`src/rtl/rv_ctrl_pkg.sv`:
```
// Shared encodings for the multi-cycle RV32I controller: opcodes, funct3 values,
// ALU/immediate select codes and the 4-bit FSM state type.
package rv_ctrl_pkg;

    localparam logic [6:0] OP_LOAD   = 7'b0000011;
    localparam logic [6:0] OP_STORE  = 7'b0100011;
    localparam logic [6:0] OP_R      = 7'b0110011;
    localparam logic [6:0] OP_I      = 7'b0010011;
    localparam logic [6:0] OP_BRANCH = 7'b1100011;
    localparam logic [6:0] OP_JAL    = 7'b1101111;
    localparam logic [6:0] OP_JALR   = 7'b1100111;
    localparam logic [6:0] OP_LUI    = 7'b0110111;
    localparam logic [6:0] OP_AUIPC  = 7'b0010111;

    localparam logic [3:0] ALU_ADD  = 4'd0;
    localparam logic [3:0] ALU_SUB  = 4'd1;
    localparam logic [3:0] ALU_AND  = 4'd2;
    localparam logic [3:0] ALU_OR   = 4'd3;
    localparam logic [3:0] ALU_SLT  = 4'd4;
    localparam logic [3:0] ALU_SLL  = 4'd5;
    localparam logic [3:0] ALU_SLTU = 4'd6;
    localparam logic [3:0] ALU_XOR  = 4'd7;
    localparam logic [3:0] ALU_SRL  = 4'd8;
    localparam logic [3:0] ALU_SRA  = 4'd9;

    localparam logic [2:0] IMM_I = 3'd0;
    localparam logic [2:0] IMM_S = 3'd1;
    localparam logic [2:0] IMM_B = 3'd2;
    localparam logic [2:0] IMM_U = 3'd3;
    localparam logic [2:0] IMM_J = 3'd4;

    localparam logic [2:0] F3_ADD  = 3'b000;
    localparam logic [2:0] F3_SLL  = 3'b001;
    localparam logic [2:0] F3_SLT  = 3'b010;
    localparam logic [2:0] F3_SLTU = 3'b011;
    localparam logic [2:0] F3_XOR  = 3'b100;
    localparam logic [2:0] F3_SR   = 3'b101;
    localparam logic [2:0] F3_OR   = 3'b110;

    localparam logic [2:0] F3_BEQ  = 3'b000;
    localparam logic [2:0] F3_BNE  = 3'b001;
    localparam logic [2:0] F3_BLT  = 3'b100;
    localparam logic [2:0] F3_BGE  = 3'b101;
    localparam logic [2:0] F3_BLTU = 3'b110;
    localparam logic [2:0] F3_BGEU = 3'b111;

    typedef enum logic [3:0] {
        S_IDLE   = 4'd0,
        S_FETCH  = 4'd1,
        S_DECODE = 4'd2,
        S_MEMADR = 4'd3,
        S_MEMRD  = 4'd4,
        S_MEMWB  = 4'd5,
        S_MEMWR  = 4'd6,
        S_EXEC_R = 4'd7,
        S_EXEC_I = 4'd8,
        S_ALUWB  = 4'd9,
        S_BRANCH = 4'd10,
        S_JAL    = 4'd11,
        S_JALR   = 4'd12,
        S_LUI    = 4'd13,
        S_AUIPC  = 4'd14,
        S_TRAP   = 4'd15
    } state_t;

endpackage

```
`src/rtl/alu_op_decode.sv`:
```
// Maps funct3/funct7b5 of an OP or OP-IMM instruction to an ALU operation and
// flags encodings that cannot be expressed with the visible instruction bits.
module alu_op_decode
    import rv_ctrl_pkg::*;
(
    input  logic [6:0] opcode,
    input  logic [2:0] funct3,
    input  logic       funct7b5,
    output logic [3:0] alu_ctrl,
    output logic       illegal
);

    logic is_r;
    assign is_r = (opcode == OP_R);

    always_comb begin
        alu_ctrl = ALU_ADD;
        illegal  = 1'b0;
        case (funct3)
            F3_ADD:  alu_ctrl = (is_r && funct7b5) ? ALU_SUB : ALU_ADD;
            F3_SLL:  alu_ctrl = ALU_SLL;
            F3_SLT:  alu_ctrl = ALU_SLT;
            F3_SLTU: alu_ctrl = ALU_SLTU;
            F3_XOR:  alu_ctrl = ALU_XOR;
            F3_SR:   alu_ctrl = funct7b5 ? ALU_SRA : ALU_SRL;
            F3_OR:   alu_ctrl = ALU_OR;
            default: alu_ctrl = ALU_AND;
        endcase
        // For OP-IMM, bit 30 is an immediate bit except on the shift encodings.
        if (is_r && funct7b5 && (funct3 != F3_ADD) && (funct3 != F3_SR))
            illegal = 1'b1;
        if (!is_r && (funct3 == F3_SLL) && funct7b5)
            illegal = 1'b1;
        if ((opcode != OP_R) && (opcode != OP_I))
            illegal = 1'b1;
    end

endmodule

```
`src/rtl/rv_multicycle_ctrl.sv`:
```
// Multi-cycle RV32I control FSM: sequences fetch/decode/execute/memory/writeback,
// resolves branches from ALU flags and traps on bad opcodes or memory timeouts.
module rv_multicycle_ctrl
    import rv_ctrl_pkg::*;
#(
    parameter int XLEN        = 32,
    parameter int MEM_TIMEOUT = 16,
    parameter int CNT_W       = 5
) (
    input  logic            clk,
    input  logic            rst_n,
    input  logic [XLEN-1:0] instr,
    input  logic            flag_n,
    input  logic            flag_z,
    input  logic            flag_c,
    input  logic            flag_v,
    input  logic            mem_ready,
    output logic            mem_req,
    output logic            mem_we,
    output logic            adr_src,
    output logic            ir_write,
    output logic            pc_write,
    output logic            pc_src,
    output logic            reg_write,
    output logic [1:0]      alu_src_a,
    output logic [1:0]      alu_src_b,
    output logic [3:0]      alu_ctrl,
    output logic [2:0]      imm_src,
    output logic [1:0]      result_src,
    output logic [2:0]      load_ctrl,
    output logic [1:0]      store_ctrl,
    output logic            illegal_inst,
    output logic            bus_error,
    output logic [3:0]      state_o
);

    if (XLEN != 32) begin : g_xlen_check
        $fatal(1, "rv_multicycle_ctrl supports XLEN=32 only");
    end
    if ((2 ** CNT_W) <= MEM_TIMEOUT) begin : g_cnt_check
        $fatal(1, "CNT_W too narrow for MEM_TIMEOUT");
    end

    state_t           state_reg, state_next;
    logic [CNT_W-1:0] wait_cnt_reg, wait_cnt_next;
    logic             illegal_reg, illegal_next;
    logic             bus_error_reg, bus_error_next;

    logic [6:0] opcode;
    logic [2:0] funct3;
    logic       funct7b5;
    logic [3:0] dec_alu_ctrl;
    logic       dec_illegal;
    logic       in_mem, timeout, br_taken, br_legal;
    logic       unused_instr;

    assign opcode       = instr[6:0];
    assign funct3       = instr[14:12];
    assign funct7b5     = instr[30];
    assign unused_instr = ^{instr[XLEN-1:31], instr[29:15], instr[11:7]};

    alu_op_decode u_alu_dec (
        .opcode   (opcode),
        .funct3   (funct3),
        .funct7b5 (funct7b5),
        .alu_ctrl (dec_alu_ctrl),
        .illegal  (dec_illegal)
    );

    assign in_mem  = (state_reg == S_FETCH) || (state_reg == S_MEMRD) || (state_reg == S_MEMWR);
    assign mem_req = in_mem;
    // A ready on the last allowed wait cycle still counts as a handshake.
    assign timeout = (MEM_TIMEOUT != 0) && in_mem && !mem_ready
                     && (wait_cnt_reg == CNT_W'(MEM_TIMEOUT - 1));

    always_comb begin
        br_taken = 1'b0;
        case (funct3)
            F3_BEQ:  br_taken = flag_z;
            F3_BNE:  br_taken = !flag_z;
            F3_BLT:  br_taken = flag_n ^ flag_v;
            F3_BGE:  br_taken = !(flag_n ^ flag_v);
            F3_BLTU: br_taken = !flag_c;
            F3_BGEU: br_taken = flag_c;
            default: br_taken = 1'b0;
        endcase
    end
    assign br_legal = (funct3 != 3'b010) && (funct3 != 3'b011);

    always_ff @(posedge clk or negedge rst_n) begin
        if (!rst_n) begin
            state_reg     <= S_IDLE;
            wait_cnt_reg  <= '0;
            illegal_reg   <= 1'b0;
            bus_error_reg <= 1'b0;
        end else begin
            state_reg     <= state_next;
            wait_cnt_reg  <= wait_cnt_next;
            illegal_reg   <= illegal_next;
            bus_error_reg <= bus_error_next;
        end
    end

    always_comb begin
        state_next     = state_reg;
        illegal_next   = illegal_reg;
        bus_error_next = bus_error_reg;
        mem_we         = 1'b0;
        adr_src        = 1'b0;
        ir_write       = 1'b0;
        pc_write       = 1'b0;
        pc_src         = 1'b0;
        reg_write      = 1'b0;
        alu_src_a      = 2'd0;
        alu_src_b      = 2'd0;
        alu_ctrl       = ALU_ADD;
        imm_src        = IMM_I;
        result_src     = 2'd0;
        load_ctrl      = 3'd0;
        store_ctrl     = 2'd0;
        case (state_reg)
            S_IDLE: state_next = S_FETCH;
            S_FETCH: begin
                alu_src_b = 2'd2;
                if (mem_ready) begin
                    ir_write   = 1'b1;
                    pc_write   = 1'b1;
                    state_next = S_DECODE;
                end
            end
            S_DECODE: begin
                // Precompute the B/J target from the old PC for branches and JAL.
                alu_src_a = 2'd2;
                alu_src_b = 2'd1;
                imm_src   = (opcode == OP_JAL) ? IMM_J : IMM_B;
                case (opcode)
                    OP_LOAD, OP_STORE: state_next = S_MEMADR;
                    OP_R:              state_next = S_EXEC_R;
                    OP_I:              state_next = S_EXEC_I;
                    OP_BRANCH:         state_next = S_BRANCH;
                    OP_JAL:            state_next = S_JAL;
                    OP_JALR:           state_next = S_JALR;
                    OP_LUI:            state_next = S_LUI;
                    OP_AUIPC:          state_next = S_AUIPC;
                    default: begin
                        state_next   = S_TRAP;
                        illegal_next = 1'b1;
                    end
                endcase
            end
            S_MEMADR: begin
                alu_src_a  = 2'd1;
                alu_src_b  = 2'd1;
                imm_src    = (opcode == OP_STORE) ? IMM_S : IMM_I;
                state_next = (opcode == OP_STORE) ? S_MEMWR : S_MEMRD;
            end
            S_MEMRD: begin
                adr_src = 1'b1;
                if (mem_ready) state_next = S_MEMWB;
            end
            S_MEMWB: begin
                reg_write  = 1'b1;
                result_src = 2'd1;
                load_ctrl  = funct3;
                state_next = S_FETCH;
            end
            S_MEMWR: begin
                mem_we     = 1'b1;
                adr_src    = 1'b1;
                store_ctrl = funct3[1:0];
                if (mem_ready) state_next = S_FETCH;
            end
            S_EXEC_R, S_EXEC_I: begin
                alu_src_a = 2'd1;
                alu_src_b = (state_reg == S_EXEC_I) ? 2'd1 : 2'd0;
                alu_ctrl  = dec_alu_ctrl;
                if (dec_illegal) begin
                    state_next   = S_TRAP;
                    illegal_next = 1'b1;
                end else begin
                    state_next = S_ALUWB;
                end
            end
            S_ALUWB: begin
                reg_write  = 1'b1;
                state_next = S_FETCH;
            end
            S_BRANCH: begin
                alu_src_a = 2'd1;
                alu_ctrl  = ALU_SUB;
                imm_src   = IMM_B;
                if (br_legal) begin
                    pc_write   = br_taken;
                    pc_src     = br_taken;
                    state_next = S_FETCH;
                end else begin
                    state_next   = S_TRAP;
                    illegal_next = 1'b1;
                end
            end
            S_JAL, S_JALR: begin
                alu_src_a  = (state_reg == S_JAL) ? 2'd2 : 2'd1;
                alu_src_b  = 2'd1;
                imm_src    = (state_reg == S_JAL) ? IMM_J : IMM_I;
                pc_write   = 1'b1;
                pc_src     = 1'b1;
                reg_write  = 1'b1;
                result_src = 2'd2;
                state_next = S_FETCH;
            end
            S_LUI, S_AUIPC: begin
                alu_src_a  = (state_reg == S_LUI) ? 2'd3 : 2'd2;
                alu_src_b  = 2'd1;
                imm_src    = IMM_U;
                state_next = S_ALUWB;
            end
            default: state_next = S_TRAP;
        endcase
        if (timeout) begin
            state_next     = S_TRAP;
            bus_error_next = 1'b1;
        end
    end

    always_comb begin
        wait_cnt_next = wait_cnt_reg;
        if ((state_next != state_reg) || (in_mem && mem_ready))
            wait_cnt_next = '0;
        else if (in_mem)
            wait_cnt_next = wait_cnt_reg + CNT_W'(1);
    end

    assign illegal_inst = illegal_reg;
    assign bus_error    = bus_error_reg;
    assign state_o      = state_reg;

endmodule

```
`config.mk`:
```
export PLATFORM = asap7
export DESIGN_NAME = rv_multicycle_ctrl
export DESIGN_NICKNAME = d
export VERILOG_FILES = /design/src/rtl/rv_ctrl_pkg.sv /design/src/rtl/alu_op_decode.sv /design/src/rtl/rv_multicycle_ctrl.sv
export SDC_FILE = /design/constraint.sdc
export NUM_CORES = 1
export LEC_CHECK = 0
export ABC_AREA = 1
export BUFFER_PORTS_ARGS = -buffer_cell BUFx3_ASAP7_75t_R
export CAP_MARGIN = 0
export CORE_UTILIZATION = 48
export CORNER = TC
export CTS_CLUSTER_DIAMETER = 25
export DETAILED_ROUTE_END_ITERATION = 6
export PLACE_DENSITY = 0.76
export SLEW_MARGIN = 0
export SYNTH_ARGS = -nofsm -noshare
export SYNTH_HDL_FRONTEND = slang
export SYNTH_SLANG_ARGS = --single-unit
export TNS_END_PERCENT = 1
```
`constraint.sdc`:
```
# times in ps, capacitances in fF
create_clock -name clk -period 431 [get_ports clk]
set_input_delay 64.65 -clock clk [delete_from_list [all_inputs] [get_ports clk]]
set_output_delay 64.65 -clock clk [all_outputs]
set_load 3 [all_outputs]
```
==> results.ini, run 1 <==
[timing]
slew_headroom_pct=63.8
rsz0062_at_grt=false
whs_ps=16.0
worstMarginPinSlew_ps=116
setup-tns-final_ps=0
hold_viol_final=0
finalSetupViolations=0
drv_slew=0
timing.final.crit_share_pct=90.9
skew_ps=2.63
fin_crit_ps=392
clock.fmax_mhz=2550

[layout]
fin_area_um2=33.5
n_antenna_cell=0
nets=339
largest_reg_flops=5
syn_to_final_growth_pct=20.2
drive_gt1_share_pct=34.1
final_util_pct=60.8

[pwr]
power_density_mw_per_mm2=10600
vdd_drop_max_mv=2.93
p_total_w=0.000354
power_leakage_nw=28.9

[global_route]
grt_max_degree=12
track_usage_pct=7.28
grt_pass1_vias=1977
grt_pass1_wl_um=875
grt.overflow.total=0

[setup_path]
worstSetupPathType=flop to output pin
cp_data_arrival_time_ps=327
cpPeakStageDelay_ps=107
cp_slowest_cell=DFFASRHQNx1
cp-start-kind=flop
end_kind=output pin
path_cells=INVx11, NOR2x2, NAND2x2, INVx4, AO21x1, AO221x1, BUFx3
crit_family=flip-flops
crit_fanout=7
required_ps=366
cp_num_buf_inv=3

[logic_synthesis]
yosys_warnings=1
syn_area_um2=27.9
synth_area_leaders=DFFASRHQNx1, NAND2x1, NOR2x1, OAI21x1, NAND2x2
synth-async-reset-ratio_pct=100
synth_cells=242
synth_top_area_cell=DFFASRHQNx1
synth_top_area_share_pct=15.0
synth_cell_types=38
ys_ff_latch=11
yosys-top-cells-count=NAND2x1, NOR2x1, INVx1
synth_ff_type=DFFASRHQNx1
seq_area_frac_synth_pct=15.0
synth_most_common_cell=NAND2x1
postSynthAreaPerCell_um2=0.115

[placement]
dp_hpwl_um=456
placed_area_um2=33.2
place.port_buffers=48
gp_congestion=0.544

[floorplan]
start_util_pct=50.6
die_x_um=9.62
die-area_um2=92.5
num_rows=27
die_h_um=9.62
ios=70
core-area_um2=55.1

[routing]
m4WireLength_um=47
drtIter0Drc=6
totalWireLength_um=512
drtPass1Iterations=2
vias=2087
wl_m3_um=242
post-route-drc-count=0
routed.top_layer=M5
via_per_inst=5.91
antenna_left=0
m2_length_um=203
routedWlPerCell_um=1.45

[clock_tree]
clk-insertion-delay-late_ps=40
post-cts-setup-buffer-count=0
cts_htree_levels=1
cts.sinks=11
clk_pin_slew_worst_paths_ps=20
cts_resized=0
cts_hold_buf=0
clock-root-buffer=BUFx2
cts_buffer_depth=2
cts_buffers=3
cts_tree=done

[run_status]
status=finished, final reports clean

[hold_path]
hold_class=input port to async pin

[run]
drv_cap=0

[cell usage in the layout (no fill, tap or decap), types with 7 or more instances in the layout]
cell and n:
NOR2x1 32, NAND2x2 12, BUFx3 50, TIEHIx1 11, INVx1 27, AO21x1 12, AND2x2 7, OAI21x1 16
AOI21x1 10, NAND3x1 7, DFFASRHQNx1 11, NOR3x1 8, AND3x1 12, NAND2x1 41
[report_power, final]
part,switching (W),internal [W]
Clock,0.00000964,0.00000939
Combinational,0.000176,0.000108
Sequential,0.0000203,0.0000317
Total,0.000206,0.000149
[through the flow]
step                std cells  setup slack, ps
floorplan                 252              108
global placement          349             60.0
detailed placement        349             59.3
CTS                       353             39.4
global route              353             27.8
finish                    353             39.3
[routing by layer]
layer | track usage [%] | vias up
M7 | 0 | -
M6 | 0 | 0
M5 | 1.86 | 0
M4 | 1.73 | 27
M3 | 14.6 | 100
M2 | 17.0 | 1089
M1 | - | 871
[worst paths after layout]
| check | from | endpoint | slack (ps) | cells past startpoint |
|---|---|---|---|---|
| max | state_o[0] | alu_src_b[0] | 39 | 7 |
| min | rst_n | wait_cnt_reg[2] | 16 | 1 |
| max reg2reg | state_o[0] | wait_cnt_reg[1] | 57 | 10 |
| min reg2reg | bus_error | bus_error | 57 | 1 |
| max in group asynchronous | rst_n | illegal_inst | 400 | 1 |
| min in group clk | bus_error | bus_error | 57 | 1 |
[cell type report]
class                      count  area [um^2]
fill                         335         21.6
multi-input combinational    187         20.6
timing repair buffer          50         4.37
sequential                    11         4.17
inverter                      36         2.01
tap                           54         1.57
tie                           11        0.481
clock buffer                   4        0.292
[kinds of logic (layout without fill, tap and decap cells)]
kind of cell    Yosys count  count (layout)  synth area share [%]
flops                    11              11                  15.0
other cells               1              11                 0.157
xor+xnor                  7               7                  4.08
buf+inv                  43              90                  11.0
simple gates            132             132                  50.7
compound gates           48              48                  19.1
(Power assumes the default switching activity.)
==> inputs of run 2 (changes only) <==
--- a/config.mk
+++ b/config.mk
@@ -8,11 +8,13 @@
 export ABC_AREA = 1
 export BUFFER_PORTS_ARGS = -buffer_cell BUFx3_ASAP7_75t_R
 export CAP_MARGIN = 0
+export CORE_ASPECT_RATIO = 0.7
 export CORE_UTILIZATION = 48
 export CORNER = TC
 export CTS_CLUSTER_DIAMETER = 25
 export DETAILED_ROUTE_END_ITERATION = 6
-export PLACE_DENSITY = 0.76
+export PLACE_DENSITY = 0.79
+export RECOVER_POWER = 25
 export SLEW_MARGIN = 0
 export SYNTH_ARGS = -nofsm -noshare
 export SYNTH_HDL_FRONTEND = slang
==> constraint.sdc (replaced) <==
# times in ps, capacitances in fF
create_clock -name clk -period 340 [get_ports clk]
set_input_delay 51 -clock clk [delete_from_list [all_inputs] [get_ports clk]]
set_output_delay 51 -clock clk [all_outputs]
set_load 3 [all_outputs]
==> run 2 against run 1 <==
Via count grew 5.1%. Sequential power shrank 15%. Core utilization grew 0.21 points. Final cell count grew 0.57%. Wire length grew 12%. Cell area grew 2.6%. Combinational power grew 44%. Worst hold slack lost 11 ps. Critical path depth grew 1. Setup slack lost 28 ps. First-iteration DRC count grew to 9.8 times the previous value. Power grew 34%. Largest power group unchanged.
==> results.ini, run 2 (same netlist as run 1, synthesis figures left out) <==
[run_status]
status=finished, final reports clean

[timing]
setup_slack_ps=11.0  ; -28.3 ps
setup-tns-final_ps=0  ; unchanged
timing.final.crit_share_pct=96.8
rsz0062_at_grt=false
worstMarginPinSlew_ps=69.9  ; -45.9 ps
hold_viol_final=0  ; unchanged
clock.fmax_mhz=3040
fin_crit_ps=329
drv_slew=0  ; unchanged
slew_headroom_pct=78.1  ; +14 points
skew_ps=3.21  ; +0.585 ps
finalSetupViolations=0  ; unchanged

[routing]
vias=2194  ; +5.1%
via_per_inst=6.18  ; +4.5%
drtIter0Drc=59  ; +53
totalWireLength_um=572  ; +12%
antenna_left=0  ; unchanged
drtPass1Iterations=4  ; +2
routedWlPerCell_um=1.61  ; +11%
post-route-drc-count=0  ; unchanged

[global_route]
grt_use_m2_pct=19.2  ; +2.2 points
grt_pass1_wl_um=932  ; +6.5%
grt_most_used_layer=M2
m4_usage_pct=1.81  ; +0.076 points
grt_pass1_vias=2023  ; +2.3%
grt_max_degree=12  ; unchanged
use_m3_pct=14.5  ; -0.088 points
track_usage_pct=7.65  ; +0.37 points
grt.overflow.total=0  ; unchanged

[placement]
place.port_buffers=48  ; unchanged
dp_hpwl_um=494  ; +8.4%
gp_congestion=0.549  ; +0.92%
post-place-ws_ps=10.7  ; -48.6 ps

[clock_tree]
cts_tree=done
cts_htree_levels=1  ; unchanged
cts.sinks=11  ; unchanged
clk_pin_slew_worst_paths_ps=22  ; +2 ps
cts_buffer_depth=2  ; unchanged
clock-root-buffer=BUFx2
cts_resized=0  ; unchanged
cts_buffers=3  ; unchanged
clk-insertion-delay-late_ps=41  ; about the same

[layout]
final_cell_mix=BUFx3, NAND2x1, NOR2x1, INVx1, OAI21x1
drive_gt1_share_pct=36.2  ; +2.1 points
syn_to_final_growth_pct=23.3
largest_reg_flops=5  ; unchanged
n_antenna_cell=0  ; unchanged
layout_commonest_cell=BUFx3
nets=349  ; +2.9%

[floorplan]
ios=70  ; unchanged
start_util_pct=49.5  ; -1.1 points
core-area_um2=56.3  ; +2.2%
die-area_um2=93.0  ; +0.54%
die_h_um=8.38  ; -13%
num_rows=23  ; -15%
die_x_um=11.1  ; +15%

[setup_path]
worstReg2RegEnd=wait_cnt_reg[4]
worstSetupPathType=flop to output pin
r2r_cells=12  ; +2
end_kind=output pin
crit_fanout=7  ; unchanged
required_ps=289  ; -77 ps
worstSetupStartpoint=state_o[0]
cp-start-kind=flop
cp_data_arrival_time_ps=278  ; -49 ps
reg2reg_from=state_o[0]
r2r_setup_slack_ps=14  ; -43 ps
endpoint=alu_src_b[0]

[run]
drv_cap=0  ; unchanged

[pwr]
power_density_mw_per_mm2=13900  ; +31%
vdd_drop_max_mv=7.98  ; +170%
p_total_w=0.000476  ; +34%
power_leakage_nw=30.8  ; +6.5%

[hold_path]
hold_class=input port to async pin

-- run 2: cell types whose count changed in the layout (fill, tap and decap cells not counted), sizes merged --
cell  delta
BUF     +10
-- run 2: repair_timing --
item	CTS	global route
hold buffers	0	0
setup buffers	1	2
cloned	0	0
pin swaps	1	1
setup endpoints to repair	1	1
-- run 2: area by class of cell --
cell class | instances | area, um^2
clock buffers | 4 | 0.292
repair buffers | 60 | 5.47
multi-input cells | 187 | 20.6
well taps | 46 | 1.34
tie cells | 11 | 0.481
inverters | 36 | 2.01
fillers | 324 | 22.0
flip-flops and latches | 11 | 4.17
-- run 2: report_power, final --
part	total (W)	switching, W	internal (W)
Combinational	0.000407	0.000253	0.000154
Clock	0.0000248	0.0000129	0.0000119
Sequential	0.0000442	0.00000424	0.0000400
-- run 2: per-stage QoR --
step                std cells  hold slack [ps]  util (%)  instance area (um^2)
floorplan                 252             29.8         -                  28.3
global placement          348             49.6      60.0                  33.8
detailed placement        348             49.8      60.0                  33.8
CTS                       353             1.68      60.7                  34.2
global route              355             6.87      61.0                  34.4
finish                    355             5.23      61.0                  34.4
-- run 2: worst max-delay path, stage by stage, from the launching register on --
cell	delay (ps)
DFFASRHQNx1	62
BUFx6f	28
INVx11	12
NOR2x2	18
NAND2x2	20
INVx4	13
AO21x1	26
AO221x1	32
BUFx3	22
-- run 2: worst min path at each step --
| stage | end | slack, ps | depth (start not counted) |
|---|---|---|---|
| floorplan | bus_error | 30 | 0 |
| global placement | wait_cnt_reg[1] | 50 | 1 |
| detailed placement | wait_cnt_reg[0] | 50 | 1 |
| CTS | wait_cnt_reg[0] | 2 | 1 |
| global route | state_o[3] | 7 | 1 |
| finish | wait_cnt_reg[1] | 5 | 1 |
-- run 2: metal layers --
layer  part of all wire [%]  wire [um]
M7                        0          0
M6                        0          0
M5                      3.0         17
M4                      7.7         44
M3                       45        257
M2                       44        252
==> inputs of run 3 (changes only) <==
--- a/config.mk
+++ b/config.mk
@@ -13,7 +13,7 @@
 export CORNER = TC
 export CTS_CLUSTER_DIAMETER = 25
 export DETAILED_ROUTE_END_ITERATION = 6
-export PLACE_DENSITY = 0.79
+export PLACE_DENSITY = 0.76
 export RECOVER_POWER = 25
 export SLEW_MARGIN = 0
 export SYNTH_ARGS = -nofsm -noshare
==> constraint.sdc (replaced) <==
# times in ps, capacitances in fF
create_clock -name clk -period 400 [get_ports clk]
set_input_delay 60 -clock clk [delete_from_list [all_inputs] [get_ports clk]]
set_output_delay 60 -clock clk [all_outputs]
set_load 3 [all_outputs]
==> run 3 against run 2 <==
Sequential share of layout area is 0.32 points higher. Power down 18%. Setup slack better by 12 ps. Core utilization decreased by 1.6 points. Flip-flop and latch count is the same. Critical endpoint unchanged.
==> results.ini, run 3 (same netlist as run 1, synthesis figures left out) <==
[global_route]
grt_pass1_wl_um=929  ; -0.32%
grt.overflow.total=0  ; unchanged
grt_max_degree=12  ; unchanged
track_usage_pct=7.69  ; +0.037 points
grt_pass1_vias=2046  ; +1.1%

[routing]
post-route-drc-count=0  ; unchanged
routedWlPerCell_um=1.65  ; +2.2%
totalWireLength_um=573  ; +0.17%
drtPass1Iterations=2  ; -2
m4WireLength_um=51  ; +16%
via_per_inst=6.21  ; +0.43%
drtIter0Drc=37  ; -37%
antenna_left=0  ; unchanged
vias=2160  ; -1.5%
wl_m3_um=257  ; unchanged
m2_length_um=246  ; -2.4%

[setup_path]
worstReg2RegEnd=wait_cnt_reg[0]
cp_slowest_cell=DFFASRHQNx1
path_cells=NOR2x2, NAND2x2, INVx4, AO21x1, AO221x1, BUFx3
worstSetupPathType=flop to output pin
cp_num_buf_inv=2  ; -2
cp.depth=6  ; -2
required_ps=340  ; +51 ps
end_kind=output pin
crit_fanout=6  ; -1
cp-start-kind=flop
cpPeakStageDelay_ps=100  ; +38 ps
cp_data_arrival_time_ps=317  ; +39 ps
crit_family=flip-flops
reg2reg_from=state_o[1]
r2r_setup_slack_ps=36  ; +22 ps
r2r_cells=11  ; -1

[layout]
syn_to_final_growth_pct=20.1
layout_commonest_cell=BUFx3
fillCellCount=346  ; +6.8%
stdcell_count=348  ; -2.0%
largest_reg_flops=5  ; unchanged
multi_input_area_um2=20.6  ; unchanged
register_area_um2=4.17  ; unchanged
final_util_pct=59.4  ; -1.6 points
fin_area_um2=33.5  ; -2.5%
nets=342  ; -2.0%
drive_gt1_share_pct=34.8  ; -1.5 points
final_cell_mix=BUFx3, NAND2x1, NOR2x1, INVx1, OAI21x1
n_antenna_cell=0  ; unchanged

[placement]
place.port_buffers=48  ; unchanged
dpl.cell_count=344  ; -1.1%
dp_hpwl_um=507  ; +2.7%
gp_congestion=0.578  ; +5.2%
placed_area_um2=33.2  ; -1.7%

[pwr]
p_sw_w=0.000226  ; -16%
combPwrFrac_pct=84.2  ; -1.3 points
vdd_drop_max_mv=6.67  ; -16%
power_frac_seq_pct=10.4  ; +1.1 points
power_leakage_nw=29.1  ; -5.4%
power_density_mw_per_mm2=11600  ; -16%
swShare_pct=58.1  ; +1.4 points
p_int_w=0.000163  ; -21%
clockPowerShare_pct=5.3  ; about the same

[timing]
rsz0062_at_grt=false
setup-tns-final_ps=0  ; unchanged
finalSetupViolations=0  ; unchanged
worstMarginPinSlew_ps=98.6  ; +28.7 ps
hold_viol_final=0  ; unchanged
timing.final.crit_share_pct=94.3
skew_ps=2.77  ; -0.436 ps
slew_headroom_pct=69.2  ; -9.0 points
clock.fmax_mhz=2650
drv_slew=0  ; unchanged
fin_crit_ps=377

[clock_tree]
cts_hold_buf=0  ; unchanged
clock-root-buffer=BUFx2
cts_buffers=3  ; unchanged
post-cts-setup-buffer-count=0  ; -1
cts_htree_levels=1  ; unchanged
cts_buffer_depth=2  ; unchanged
cts_resized=0  ; unchanged
clk-insertion-delay-late_ps=40  ; about the same
cts_tree=done
cts.sinks=11  ; unchanged
clk_pin_slew_worst_paths_ps=21  ; about the same

[floorplan]
core-area_um2=56.3  ; unchanged
die_h_um=8.38  ; unchanged
ios=70  ; unchanged
die_x_um=11.1  ; unchanged
start_util_pct=49.5  ; unchanged
num_rows=23  ; unchanged
die-area_um2=93.0  ; unchanged

[hold_path]
hold_class=input port to async pin

[run_status]
status=finished, final reports clean

[run]
drv_cap=0  ; unchanged

## run 3: changes by cell type in the layout (fill, tap and decap cells not counted)
cell and delta:
BUFx6f -4, BUFx3 -5, BUFx2 +2
## run 3: how the worst max path moves through the flow
stage | slack (ps) | endpoint | from
6_report | 23 | alu_src_b[0] | state_o[1]
5_1_grt | 11 | alu_src_b[0] | state_o[1]
4_1_cts | 23 | alu_src_b[0] | state_o[1]
3_5_place_dp | 38 | wait_cnt_reg[4] | state_o[1]
3_3_place_gp | 39 | wait_cnt_reg[4] | state_o[1]
2_1_floorplan | 77 | wait_cnt_reg[0] | state_o[3]
## run 3: cell type report
class                      count  share of cell area, %
timing repair buffer          53                   13.7
inverter                      36                   6.01
clock buffer                   4                  0.871
sequential                    11                   12.5
multi-input combinational    187                   61.5
tap                           46                   4.01
tie                           11                   1.44
## run 3: metrics by stage
stage | hold slack, ps | total power (W) | setup slack, ps
3_5_place_dp | 57.0 | 0.000370 | 37.7
3_3_place_gp | 56.5 | 0.000367 | 38.7
2_1_floorplan | 38.8 | 0.000312 | 76.7
5_1_grt | 15.0 | 0.000404 | 11.0
4_1_cts | 11.1 | 0.000391 | 23.0
6_report | 15.5 | 0.000389 | 22.9
## run 3: per-layer routing
metal	global-route usage [%]	part of all wire, %	up-vias
M1	-	-	878
M2	19.1	43	1145
M3	14.5	45	111
M4	2.02	8.9	26
M5	1.65	3.0	0
M6	0	0	0
M7	0	0	-
## run 3: worst reg2reg max path: stages, from the launching register on
cell	delay, ps
DFFASRHQNx1	100
NOR2x2	47
NAND2x2	18
NAND2x2	28
NOR2x1	26
NAND2x1	20
NOR2x1	21
INVx1	17
OAI21x1	11
NAND2x1	19
NAND2x2	21
NOR3x1	16
## run 3: power by group through the flow
| stage | clock network, W | logic [W] | registers [W] |
|---|---|---|---|
| detailed placement | 0 | 0.000328 | 0.0000413 |
| global placement | 0 | 0.000325 | 0.0000412 |
| CTS | 0.0000211 | 0.000329 | 0.0000406 |
| finish | 0.0000208 | 0.000328 | 0.0000406 |
| floorplan | 0 | 0.000273 | 0.0000391 |
| global route | 0.0000224 | 0.000341 | 0.0000408 |
